### config.mk
export PLATFORM = ihp-sg13g2
export DESIGN_NAME = cache_ctrl
export DESIGN_NICKNAME = d
export VERILOG_FILES = /design/src/rtl/cache_pkg.sv /design/src/rtl/sat_counter.sv /design/src/rtl/cache_ctrl.sv
export SDC_FILE = /design/constraint.sdc
export NUM_CORES = 1
export LEC_CHECK = 0
export ABC_AREA = 1
export BUFFER_PORTS_ARGS = -buffer_cell sg13g2_buf_4
export CAP_MARGIN = 40
export CORE_UTILIZATION = 54
export DETAILED_ROUTE_END_ITERATION = 12
export PLACE_DENSITY = 0.89
export SLEW_MARGIN = 10
export SYNTH_ARGS = -nofsm -noshare
export SYNTH_HDL_FRONTEND = slang
export SYNTH_SLANG_ARGS = --single-unit
### constraint.sdc
create_clock -name clk -period 2.2 [get_ports clk]
set_input_delay 0.22 -clock clk [delete_from_list [all_inputs] [get_ports clk]]
set_output_delay 0.22 -clock clk [all_outputs]
set_load 0.02 [all_outputs]
### src/rtl/cache_pkg.sv
// Shared types and default widths for the cache controller and the cache array it feeds.
package cache_pkg;

  localparam int DEF_ADDR_WIDTH = 10;
  localparam int DEF_DATA_WIDTH = 16;
  localparam int DEF_STAT_WIDTH = 16;

  typedef enum logic [3:0] {
    IDLE,
    LOOKUP,
    CHECK,
    MEM_REQ,
    MEM_WAIT,
    FILL,
    WR_MEM,
    WR_CACHE,
    RESP
  } ctrl_state_t;

endpackage

### src/rtl/sat_counter.sv
// Event counter that sticks at all-ones instead of wrapping; cleared by synchronous rst.
module sat_counter #(
  parameter int STAT_WIDTH = 16
) (
  input  logic                  clk,
  input  logic                  rst,
  input  logic                  inc,
  output logic [STAT_WIDTH-1:0] count
);

  logic [STAT_WIDTH-1:0] count_d, count_q;

  always_comb begin
    count_d = count_q;
    if (inc && (count_q != '1)) begin
      count_d = count_q + STAT_WIDTH'(1);
    end
  end

  always_ff @(posedge clk) begin
    if (rst) begin
      count_q <= '0;
    end else begin
      count_q <= count_d;
    end
  end

  assign count = count_q;

endmodule

### src/rtl/cache_ctrl.sv
// Single-outstanding CPU request controller in front of a fully-associative cache:
// read allocate on miss, write-through/write-allocate. Optional hit/miss counters under CACHE_CTRL_STATS_EN.
module cache_ctrl
  import cache_pkg::*;
#(
  parameter int ADDR_WIDTH = DEF_ADDR_WIDTH,
  parameter int DATA_WIDTH = DEF_DATA_WIDTH,
  parameter int STAT_WIDTH = DEF_STAT_WIDTH
) (
  input  logic                  clk,
  input  logic                  rst,
  input  logic                  cpu_req_valid,
  output logic                  cpu_req_ready,
  input  logic                  cpu_req_we,
  input  logic [ADDR_WIDTH-1:0] cpu_req_addr,
  input  logic [DATA_WIDTH-1:0] cpu_req_wdata,
  output logic                  cpu_resp_valid,
  output logic [DATA_WIDTH-1:0] cpu_resp_data,
  output logic [ADDR_WIDTH-1:0] cache_addr,
  output logic [DATA_WIDTH-1:0] cache_wdata,
  output logic                  cache_we,
  output logic                  cache_lookup,
  input  logic                  cache_hit,
  input  logic [DATA_WIDTH-1:0] cache_rdata,
  output logic                  mem_req_valid,
  input  logic                  mem_req_ready,
  output logic                  mem_req_we,
  output logic [ADDR_WIDTH-1:0] mem_req_addr,
  output logic [DATA_WIDTH-1:0] mem_req_wdata,
  input  logic                  mem_resp_valid,
  input  logic [DATA_WIDTH-1:0] mem_resp_data
`ifdef CACHE_CTRL_STATS_EN
  ,
  output logic [STAT_WIDTH-1:0] hit_count,
  output logic [STAT_WIDTH-1:0] miss_count
`endif
);

  ctrl_state_t           state_d, state_q;
  logic [ADDR_WIDTH-1:0] addr_d, addr_q;
  logic [DATA_WIDTH-1:0] wdata_d, wdata_q;
  logic [DATA_WIDTH-1:0] resp_data_d, resp_data_q;

  // NOTE: every variable gets a default before the case so no path leaves it unassigned (no latch).
  always_comb begin
    state_d     = state_q;
    addr_d      = addr_q;
    wdata_d     = wdata_q;
    resp_data_d = resp_data_q;
    case (state_q)
      IDLE: begin
        if (cpu_req_valid) begin
          addr_d  = cpu_req_addr;
          wdata_d = cpu_req_wdata;
          state_d = cpu_req_we ? WR_MEM : LOOKUP;
        end
      end
      LOOKUP: state_d = CHECK;
      CHECK: begin
        if (cache_hit) begin
          resp_data_d = cache_rdata;
          state_d     = RESP;
        end else begin
          state_d = MEM_REQ;
        end
      end
      MEM_REQ: begin
        if (mem_req_ready) state_d = MEM_WAIT;
      end
      MEM_WAIT: begin
        // Memory data is only honoured here, so a response surviving a reset is dropped.
        if (mem_resp_valid) begin
          resp_data_d = mem_resp_data;
          state_d     = FILL;
        end
      end
      FILL: state_d = RESP;
      WR_MEM: begin
        if (mem_req_ready) begin
          resp_data_d = wdata_q;
          state_d     = WR_CACHE;
        end
      end
      WR_CACHE: state_d = RESP;
      RESP:     state_d = IDLE;
      default:  state_d = IDLE;
    endcase
  end

  // NOTE: state is updated with non-blocking assignments so all flops sample the same pre-edge values.
  always_ff @(posedge clk) begin
    if (rst) begin
      state_q     <= IDLE;
      addr_q      <= '0;
      wdata_q     <= '0;
      resp_data_q <= '0;
    end else begin
      state_q     <= state_d;
      addr_q      <= addr_d;
      wdata_q     <= wdata_d;
      resp_data_q <= resp_data_d;
    end
  end

  always_comb begin
    cpu_req_ready  = (state_q == IDLE);
    cpu_resp_valid = (state_q == RESP);
    cache_lookup   = (state_q == LOOKUP);
    cache_we       = (state_q == FILL) || (state_q == WR_CACHE);
    mem_req_valid  = (state_q == MEM_REQ) || (state_q == WR_MEM);
    mem_req_we     = (state_q == WR_MEM);
    // A fill writes the fetched word, which already sits in the response register.
    cache_wdata    = (state_q == WR_CACHE) ? wdata_q : resp_data_q;
  end

  assign cpu_resp_data = resp_data_q;
  assign cache_addr    = addr_q;
  assign mem_req_addr  = addr_q;
  assign mem_req_wdata = wdata_q;

`ifdef CACHE_CTRL_STATS_EN
  logic hit_inc, miss_inc;

  assign hit_inc  = (state_q == CHECK) && cache_hit;
  assign miss_inc = (state_q == CHECK) && !cache_hit;

  sat_counter #(.STAT_WIDTH(STAT_WIDTH)) u_hit_cnt (
    .clk   (clk),
    .rst   (rst),
    .inc   (hit_inc),
    .count (hit_count)
  );

  sat_counter #(.STAT_WIDTH(STAT_WIDTH)) u_miss_cnt (
    .clk   (clk),
    .rst   (rst),
    .inc   (miss_inc),
    .count (miss_count)
  );
`endif

endmodule

==> results summary, run 1 <==
The cell at the root of the clock tree is buf_4. The count of nets left with antenna violations after detail routing is 0. The count of warnings emitted by yosys is 1.

The count of buffers added by post-CTS timing repair for setup is 0. The maximum level of the CTS H-tree came out at 3. By area the synthesized netlist is led by dfrbpq_1, nand2_1, nor2_1. The total count of max-transition violations in the final report came to 0. The run finished with clean final reports. The height of the die is ~130 um.

The worst path in the final design needs a cycle of ~1.8 ns, including I/O delays and setup. The largest area contributor in the netlist is dfrbpq_1. Measured against its own limit, the worst slew margin works out to between 80% and 90%. The kind of start point of the critical path is a register. The endpoint required time on the critical path came out at ~2.0 ns. Detailed placement ended at an HPWL of 11.41 mm. The aggregate global-route resource usage came out at about 10%. Setup repair after global routing left no endpoint under its margin. The endpoint type of the worst setup path is a primary output. The sequential element share of the synthesized area is 43.34%.

Across the run, the number of max-cap violations was 0. The maximum fanout encountered on the critical timing path is 8. The final count of negative-setup-slack endpoints came out at 0. Across the VDD grid, the largest voltage drop is 4468 uV.

After clock tree synthesis, the clock-pin slew on the worst setup and hold paths is 0.05 ns. The die outline area is 17,720 um2. The post-synth design cell area came out at 5200 um2. The sum of routed wire length over all layers is 13.10 mm. The kind of critical path is register to primary output. The worst clock skew came out at 0.005440 ns. The maximum clock frequency is 564.7 MHz. The first global-routing pass estimated 20.43 mm of wire. The number of placement rows came out at 25. The total global routing overflow is 0. The post-detailed-route via-to-cell ratio is 5.023. The max-fanout violation count is 0. The area share of the largest cell type after synthesis came out at a little over two fifths. The number of antenna violations at the first check in global routing is 0. The detailed router finished its first iteration with 231 violations.

The global placement routability congestion is 0.5551. The number of detailed-routing iterations run before antenna repair came out at 4. The area of the placeable core is 9208 um2. STA puts the critical path data arrival time at between 1.5 and 2 ns.

Power spread over the standard cell area amounts to 529.7 nW/um2. Once the clock tree was built, the resizer swapped 0 gates to a different size. The tightest min-delay check is of the primary input to register type. The initial utilization of the core area, before any placement, comes to 56.47%.

The leakage component of the power came out at ~160 nW. The clock tree from TritonCTS is built. The area growth from synthesis to final layout is 45.05%. The total number of nets in the final design is around 670. The number of remaining DRC errors is 0.

The count of different cell masters after synthesis is 20. Each instance of the synthesized netlist takes up on average 12.75 um2. The number of global-route vias before repair is 3,133. The vias after detailed routing came out at just over 3,000.

The smallest hold slack came out at roughly 0.13 ns. Cells with a size suffix above 1 make up ~29% of the layout. Counting along the longest clock path gives a buffer depth of 2.

The transition time at the pin with the least slew margin is roughly 0.32 ns. Synthesis produced a netlist whose cell count is 408. The number of diodes added for antenna fixing is 0. The power after layout came out at 3.995 mW. The largest net degree at the start of global routing came out at 9. In this run, post-CTS hold repair placed 0 buffers.

The die boundary width came out at 133.1 um. The number of sinks handled by clock tree synthesis came out at 46. The detailed-route wire length per cell came out at 21.72 um.

The count of boundary I/O pins is 139. The total of buffers placed on input and output ports is 138. The number of storage elements in the synthesis netlist is 46. The summed negative setup slack over all endpoints is 0 ns.

The CTS buffer count came out at 9. The number of tap cells inserted came out at 0. The later pin in the worst-skew pair is clocked with a latency of 0.23 ns. The part of the cycle the worst path needs is 80.49%. The hold violation total from the final report came to 0.
-- per-layer routing --
layer	track usage [%]	vias to the layer above	wire length [um]
Metal3	14.50	79	5266
Metal1	-	1634	-
Metal4	0.9301	0	587
Metal2	27.37	1316	7246
Metal5	0	-	0
-- report_power, final --
group,switching [mW],internal (mW),total (mW)
sequential,0.177,1.56,1.74
clock,0.182,0.153,0.335
combinational,1.10,0.828,1.92
-- synthesized netlist by cell type --
library cell and n:
nor2b_1 1, nand3_1 23, nand3b_1 1, nor2_1 75, nand2_1 77, nor2_2 6, buf_2 10, and3_1 1
inv_1 52, dfrbpq_1 46, buf_8 6, a21oi_1 28, nand4_1 1, buf_4 3, inv_2 2, buf_1 13
o21ai_1 43, nand2_2 18, tiehi 1, nor3_1 1
-- path summary, 6_finish.rpt --
path	from	end	slack, ns	cells past startpoint
max	state_q[0]$_SDFFE_PP0P_	cache_wdata[12]	0.43	7
min	rst	state_q[2]$_SDFFE_PP0P_	0.13	2
max reg2reg	state_q[0]$_SDFFE_PP0P_	cache_addr[4]$_SDFFE_PP0P_	0.64	7
min reg2reg	cpu_resp_data[0]$_SDFFE_PP0P_	cpu_resp_data[0]$_SDFFE_PP0P_	0.33	2
-- registers in the layout, summed over array words and instances, names as in the netlist --
register       count
cpu_resp_data     16
cache_addr        10
mem_req_wdata     16
state_q            4
-- per-stage QoR --
| step | worst slack (ns) | util, % | instances | area, um2 |
|---|---|---|---|---|
| detailed placement | 0.6592 | 80.37 | 592 | 7401 |
| CTS | 0.4317 | 81.91 | 603 | 7542 |
| floorplan | 0.8597 | - | 453 | 5527 |
| global placement | 0.7648 | 80.37 | 592 | 7401 |
| global route | 0.2795 | 81.91 | 603 | 7542 |
| finish | 0.4292 | 81.91 | 603 | 7542 |
-- cells in the final DEF, fill, tap and decap left out --
master / instances
buf_4: 147
and3_1: 1
inv_2: 2
inv_1: 54
nor3_1: 1
nor2b_1: 1
nor2_2: 6
nand3b_1: 1
tiehi: 46
a21oi_1: 28
nor2_1: 75
o21ai_1: 43
dfrbpq_1: 46
nand4_1: 1
nand2_2: 18
nand3_1: 23
buf_2: 1
buf_1: 32
nand2_1: 77
-- cell families (layout without fill, tap and decap cells) --
family,Yosys count,count (layout),share of synthesized area (%)
other cells,1,46,0.1396
compound gates,71,71,12.39
buf+inv,86,236,12.84
flops,46,46,43.34
simple gates,204,204,31.30
-- critical path, cell delays in order (launching register included) --
cell and delay [ns]:
dfrbpq_1 0.26, inv_1 0.09, nor3_1 0.18, nand2_1 0.17, buf_1 0.18, buf_1 0.17
o21ai_1 0.13, buf_4 0.14
-- final cells by class --
class	instances	area [um2]
clock inverters	2	10.89
flip-flops and latches	46	2253
clock buffers	9	130.6
fillers	405	1666
multi-input cells	275	2272
inverters	54	297.6
repair buffers	171	2244
tie cells	46	333.8
Power figures use the tool's default switching activity.
==> run 2: changes to the inputs <==
--- a/config.mk
+++ b/config.mk
@@ -8,9 +8,9 @@
 export ABC_AREA = 1
 export BUFFER_PORTS_ARGS = -buffer_cell sg13g2_buf_4
 export CAP_MARGIN = 40
-export CORE_UTILIZATION = 54
+export CORE_UTILIZATION = 45
 export DETAILED_ROUTE_END_ITERATION = 12
-export PLACE_DENSITY = 0.89
+export PLACE_DENSITY = 0.78
 export SLEW_MARGIN = 10
 export SYNTH_ARGS = -nofsm -noshare
 export SYNTH_HDL_FRONTEND = slang
==> constraint.sdc (replaced) <==
create_clock -name clk -period 1.55 [get_ports clk]
set_input_delay 0.155 -clock clk [delete_from_list [all_inputs] [get_ports clk]]
set_output_delay 0.155 -clock clk [all_outputs]
set_load 0.02 [all_outputs]
==> results summary, run 2 (same netlist as run 1, synthesis figures left out) <==
The number of remaining DRC errors is 0 (unchanged). RSZ-0062 raised after global routing: false (unchanged). The biggest cell delay along the critical path is 0.23 ns (was 0.26 ns). The kind of start point of the critical path is a register (unchanged). The number of diodes added for antenna fixing came out at 0 (unchanged). The final count of negative-setup-slack endpoints is 0 (unchanged). The maximum clock frequency is 705.7 MHz. The total of buffers placed on input and output ports came out at 138 (unchanged). The maximum fanout encountered on the critical timing path is 8 (unchanged). Run status: finished, final reports clean (unchanged). The number of antenna violations at the first check in global routing was 0 (unchanged). The leakage component of the power is 284.8 nW (was 163.8 nW). The CTS buffer count came out at 9 (unchanged).

The smallest setup slack after layout is 0.1331 ns (was 0.4292 ns). The number of detailed-routing iterations run before antenna repair is 4 (unchanged). The cell at the root of the clock tree is buf_4 (unchanged). The smallest clock period supported by the final layout is computed as 1.417 ns.

The reported max-cap violation count came to 0 (unchanged). The maximum clock path buffer count is 2 (unchanged). The setup slack of the worst register-to-register path is 0.20 ns (was 0.64 ns). The sum of routed wire length over all layers is 13.47 mm (was 13.10 mm). The die outline area is 20,300 um2 (was 17,720 um2).

The worst clock skew came out at 0.006393 ns (was 0.005440 ns). The area growth from synthesis to final layout came out at 46.69% (was 45.05%). The count of boundary I/O pins was 139 (unchanged). The area of the placeable core came out at 11,330 um2 (was 9208 um2). The data arrival time of the worst path came out at 1.26 ns (was 1.55 ns).

Critical path cell sequence: inv_1 -> nor3_2 -> nand2_2 -> buf_2 -> buf_1 -> o21ai_1 -> buf_4 (was inv_1 -> nor3_1 -> nand2_1 -> buf_1 -> buf_1 -> o21ai_1 -> buf_4). The die boundary width is 142.5 um (was 133.1 um). The number of global-route vias before repair came out at 3,149 (was 3,133).

The tightest slew margin relative to the limit was 92.20% (was 87.04%). The height of the die is 142.5 um (was 133.1 um). The kind of critical path is register to primary output (unchanged). The part of the cycle the worst path needs came out at 91.42%. The transition time at the pin with the least slew margin came out at 0.1956 ns (was 0.3248 ns). The clock edge transition at the registers on the reported setup and hold paths was 0.05 ns (about the same). The count of nets left with antenna violations after detail routing is 0 (unchanged). The worst hold path class is primary input to register (unchanged). The insertion delay of the later-clocked pin in the worst-skew pair came out at 0.23 ns (about the same). The total global routing overflow came out at 0 (unchanged). The number of cells in the design after placement came out at 592 (unchanged). The total count of max-transition violations in the final report is 0 (unchanged). The initial core utilization is 45.90% (was 56.47%). The clock tree from TritonCTS is built (unchanged). The number of sinks handled by clock tree synthesis is 46 (unchanged). The number of tap cells inserted came out at 0 (unchanged). The maximum level of the CTS H-tree is 3 (unchanged). The post-route cell area is 7628 um2 (was 7542 um2). The vias after detailed routing came out at 3,092 (was 3,029).

The post-detailed-route via-to-cell ratio is 5.102 (was 5.023). The sum of net half-perimeters after detailed placement came out at 11.50 mm (was 11.41 mm). The hold violation total from the final report was 0 (unchanged). The cell with the largest stage delay on the worst path is dfrbpq_2 (was dfrbpq_1). The global placement routability congestion is 0.5412 (was 0.5551). The fraction of layout cells with a size suffix above 1 was 30.03% (was 28.86%).

The first-pass GRT wire length is 20.69 mm (was 20.43 mm). The total number of nets in the final design came out at 671 (was 668). The summed negative setup slack over all endpoints is 0 ns (unchanged).

The aggregate global-route resource usage is 9.129% (was 10.27%). The max-fanout violation count was 0 (unchanged). The detailed-route wire length per cell came out at 22.23 um (was 21.72 um).

The number of placement rows came out at 28 (was 25). The endpoint type of the worst setup path is a primary output (unchanged). The post-layout instance count excluding filler cells came out at 606 (was 603). The endpoint required time on the critical path came to 1.39 ns (was 1.98 ns). The standard cell area after detailed placement is 7439 um2 (was 7401 um2).

The violation count after the first detailed-route iteration came out at 198 (was 231). The largest net degree at the start of global routing was 9 (unchanged). The smallest hold slack is 0.06369 ns (was 0.1265 ns).

The ratio of total power to cell area is 748.6 nW/um2 (was 529.7 nW/um2). The pre-CTS setup slack is 0.1192 ns (was 0.6592 ns). The most common library cell in the layout ignoring fill and taps is buf_4 (unchanged).

The maximum resistive drop on vdd came out at 9636 uV (was 4468 uV). Commonest cells after routing, fill and taps aside: buf_4, nand2_1, nor2_1 (unchanged).
==> run 2: per-stage QoR <==
stage | power, mW | util, %
after detailed placement | 5.266 | 65.66
after global routing | 6.092 | 67.33
after global placement | 5.191 | 65.66
final | 5.710 | 67.33
after floorplan | 4.063 | -
after CTS | 5.756 | 67.22
==> run 2: report_power, final <==
| group | switching, mW | total, mW | internal, mW |
|---|---|---|---|
| Clock | 0.259 | 0.477 | 0.217 |
| Sequential | 0.262 | 2.48 | 2.22 |
| Combinational | 1.54 | 2.76 | 1.22 |
==> run 2: layout make-up <==
class / count / area [um2]
fill: 597 / 3701
multi-input combinational: 275 / 2286
inverter: 54 / 297.6
clock buffer: 9 / 130.6
tie: 46 / 333.8
timing repair buffer: 174 / 2313
clock inverter: 2 / 10.89
sequential: 46 / 2255
==> run 2: routing by layer <==
| layer | wire length, um | up-vias | GRT usage (%) |
|---|---|---|---|
| Metal1 | - | 1640 | - |
| Metal2 | 7336 | 1356 | 24.55 |
| Metal3 | 5444 | 96 | 13.28 |
| Metal4 | 693 | 0 | 0 |
| Metal5 | 0 | - | 0 |
==> run 2: worst max-delay path: cells and delay by family (launching register included) <==
kind / cells / cell delay [ns]
buffers and inverters: 4 / 0.45
flip-flops: 1 / 0.23
AND/OR/NAND/NOR: 2 / 0.22
AO/OA/AOI/OAI: 1 / 0.13
==> run 2: final timing paths <==
path	start	end	cells past startpoint
hold / removal	rst	state_q[2]$_SDFFE_PP0P_	2
hold reg to reg	cpu_resp_data[14]$_SDFFE_PP0P_	cpu_resp_data[14]$_SDFFE_PP0P_	2
setup reg to reg	state_q[2]$_SDFFE_PP0P_	cpu_resp_data[7]$_SDFFE_PP0P_	10
setup / recovery	state_q[0]$_SDFFE_PP0P_	cache_wdata[6]	7
==> run 2: what timing repair did <==
action,CTS,global route
hold buffers,0,0
gates resized for setup,1,3
setup buffers,3,0
pin swaps,1,0
setup endpoints to repair,14,23
==> run 3: changes to the inputs <==
--- a/config.mk
+++ b/config.mk
@@ -6,11 +6,14 @@
 export NUM_CORES = 1
 export LEC_CHECK = 0
 export ABC_AREA = 1
-export BUFFER_PORTS_ARGS = -buffer_cell sg13g2_buf_4
+export BUFFER_PORTS_ARGS = -buffer_cell sg13g2_buf_2
 export CAP_MARGIN = 40
-export CORE_UTILIZATION = 45
+export CELL_PAD_IN_SITES_DETAIL_PLACEMENT = 1
+export CELL_PAD_IN_SITES_GLOBAL_PLACEMENT = 1
+export CORE_UTILIZATION = 32
 export DETAILED_ROUTE_END_ITERATION = 12
-export PLACE_DENSITY = 0.78
+export PLACE_DENSITY_LB_ADDON = 0.1
+export RECOVER_POWER = 25
 export SLEW_MARGIN = 10
 export SYNTH_ARGS = -nofsm -noshare
 export SYNTH_HDL_FRONTEND = slang
==> results summary, run 3 (same netlist as run 1, synthesis figures left out) <==
The maximum fanout encountered on the critical timing path is 6 (was 8). The area used by sequential logic in the layout came out at 2255 um2 (unchanged). The clock edge transition at the registers on the reported setup and hold paths is 0.04 ns (was 0.05 ns). The number of placement rows came out at 33 (was 28). The total of buffers placed on input and output ports came out at 138 (unchanged).

The total global routing overflow is 0 (unchanged). The maximum clock frequency is 736.5 MHz (was 705.7 MHz). The transition time at the pin with the least slew margin came out at 0.2050 ns (was 0.1956 ns). The area taken by multi-input logic gates is 2279 um2 (was 2286 um2). The kind of critical path is register to primary output (unchanged). The depth of the worst register-to-register path came out at 9 (was 10). The global placement routability congestion is 0.5354 (was 0.5412). The endpoint type of the worst setup path was a primary output (unchanged). The post-layout instance count excluding filler cells is 609 (was 606). The number of cells in the design after placement was 598 (was 592).

The number of remaining DRC errors is 0 (unchanged). The number of detailed-routing iterations run before antenna repair came out at 4 (unchanged). RSZ-0062 raised after global routing: false (unchanged). The aggregate global-route resource usage was 7.349% (was 9.129%). The number of sinks handled by clock tree synthesis is 46 (unchanged). The leakage component of the power came to 528.4 nW (was 284.8 nW). The fraction of layout cells with a size suffix above 1 is 25.29% (was 30.03%).

The instance count along the most critical hold path came to 2 (unchanged). The standard cell area after detailed placement is 6726 um2 (was 7439 um2). The sum of routed wire length over all layers came to 14.19 mm (was 13.47 mm). The number of tap cells inserted was 0 (unchanged).

The filler cell count in the final layout is 1,253 (was 597). The ratio of total power to cell area came to 780.9 nW/um2 (was 748.6 nW/um2). The detailed-routed wire length on Metal4 was 94 um (was 693 um).

The first-pass GRT wire length is 21.68 mm (was 20.69 mm). The total count of max-transition violations in the final report came out at 0 (unchanged). Run status: finished, final reports clean (unchanged). The max-fanout violation count came out at 0 (unchanged). The maximum level of the CTS H-tree is 3 (unchanged). The number of diodes added for antenna fixing came out at 0 (unchanged). The CTS buffer count is 9 (unchanged). The total number of nets in the final design is 674 (was 671). The most common library cell in the layout ignoring fill and taps is buf_2 (was buf_4). The part of the cycle the worst path needs came out at 87.60% (was 91.42%). The Metal2 wire length came out at 7.799 mm (was 7.336 mm).

The count of boundary I/O pins is 139 (unchanged). The cell at the root of the clock tree is buf_4 (unchanged). The detailed-route wire length per cell came to 23.31 um (was 22.23 um). The routed length on Metal3 came out at 6.301 mm (was 5.444 mm).

The endpoint required time on the critical path came out at 1.39 ns (about the same). The maximum clock path buffer count came to 2 (unchanged). The vias after detailed routing is 2,955 (was 3,092). Commonest cells after routing, fill and taps aside: buf_2, nand2_1, nor2_1 (was buf_4, nand2_1, nor2_1).

The die boundary width was 162.5 um (was 142.5 um). The worst hold path class is primary input to register (unchanged). The die outline area came to 26,400 um2 (was 20,300 um2). The area growth from synthesis to final layout is 31.33% (was 46.69%). The final count of negative-setup-slack endpoints came out at 0 (unchanged). The tightest slew margin relative to the limit came out at 91.82% (was 92.20%). The initial core utilization is 32.77% (was 45.90%). The power after layout is 5.333 mW (was 5.710 mW).

The height of the die was 162.5 um (was 142.5 um). The post-route cell area came out at 6829 um2 (was 7628 um2). The kind of start point of the critical path is a register (unchanged). The summed negative setup slack over all endpoints came out at 0 ns (unchanged). The post-cts hold buffer count came out at 0 (unchanged). The violation count after the first detailed-route iteration came out at 98 (was 198). The area of the placeable core is 15,870 um2 (was 11,330 um2). The clock period minus final worst setup slack is 1.358 ns (was 1.417 ns). The reported max-cap violation count is 0 (unchanged). The worst clock skew came out at 0.01218 ns (was 0.006393 ns).

The post-detailed-route via-to-cell ratio came out at 4.852 (was 5.102). The insertion delay of the later-clocked pin in the worst-skew pair came out at 0.23 ns (about the same). The largest net degree at the start of global routing is 9 (unchanged).

The smallest hold slack is 0.07894 ns (was 0.06369 ns). The clock tree from TritonCTS is built (unchanged). The sum of net half-perimeters after detailed placement came out at 12.19 mm (was 11.50 mm). The number of antenna violations at the first check in global routing came out at 0 (unchanged). The data arrival time of the worst path came out at 1.20 ns (was 1.26 ns).

The hold violation total from the final report is 0 (unchanged). The number of global-route vias before repair is 3,287 (was 3,149). The maximum resistive drop on vdd is 8559 uV (was 9636 uV). The count of nets left with antenna violations after detail routing came out at 0 (unchanged).
-- run 3: changes by cell type in the layout (fill, tap and decap cells not counted), sizes merged --
cell  change
buf       +3
-- run 3: area by class of cell --
cell class | count | share of cell area (%)
clock buffer | 9 | 1.913
clock inverter | 2 | 0.1594
inverter | 54 | 4.357
multi-input combinational | 275 | 33.37
sequential | 46 | 33.02
tie | 46 | 4.888
timing repair buffer | 177 | 22.29
-- run 3: final timing paths --
path	from	to	slack [ns]
max	state_q[0]$_SDFFE_PP0P_	cache_wdata[2]	0.19
min	rst	state_q[2]$_SDFFE_PP0P_	0.08
max reg2reg	state_q[1]$_SDFFE_PP0P_	cpu_resp_data[3]$_SDFFE_PP0P_	0.26
min reg2reg	cpu_resp_data[5]$_SDFFE_PP0P_	cpu_resp_data[5]$_SDFFE_PP0P_	0.33
-- run 3: timing repair --
item                       CTS  global route
resized for setup            1             5
setup endpoints to repair    7            13
setup buffers                0             0
-- run 3: metrics by stage --
stage                     setup slack, ns  utilization (%)
after detailed placement           0.2491            42.39
after floorplan                    0.2747                -
after global routing              0.03601            43.04
final                              0.1921            43.04
after CTS                         0.05924            43.33
after global placement             0.2972            42.39
-- run 3: power by group --
group	switching (mW)	internal, mW
clock network	0.268	0.218
registers	0.236	2.21
logic	1.56	0.838
total	2.06	3.27
-- run 3: critical path: stages, from the launching register on --
cell and delay [ns]:
dfrbpq_2 0.22, inv_1 0.07, nor3_2 0.12, nand2_1 0.09
buf_2 0.12, buf_1 0.11, o21ai_1 0.12, buf_2 0.13
-- run 3: routing by layer --
metal / share of wire [%] / vias up / global-route usage, %
Metal3: 44 / 16 / 12.14
Metal1: - / 1648 / -
Metal4: 0.66 / 0 / 0
Metal5: 0 / - / 0
Metal2: 55 / 1291 / 17.85
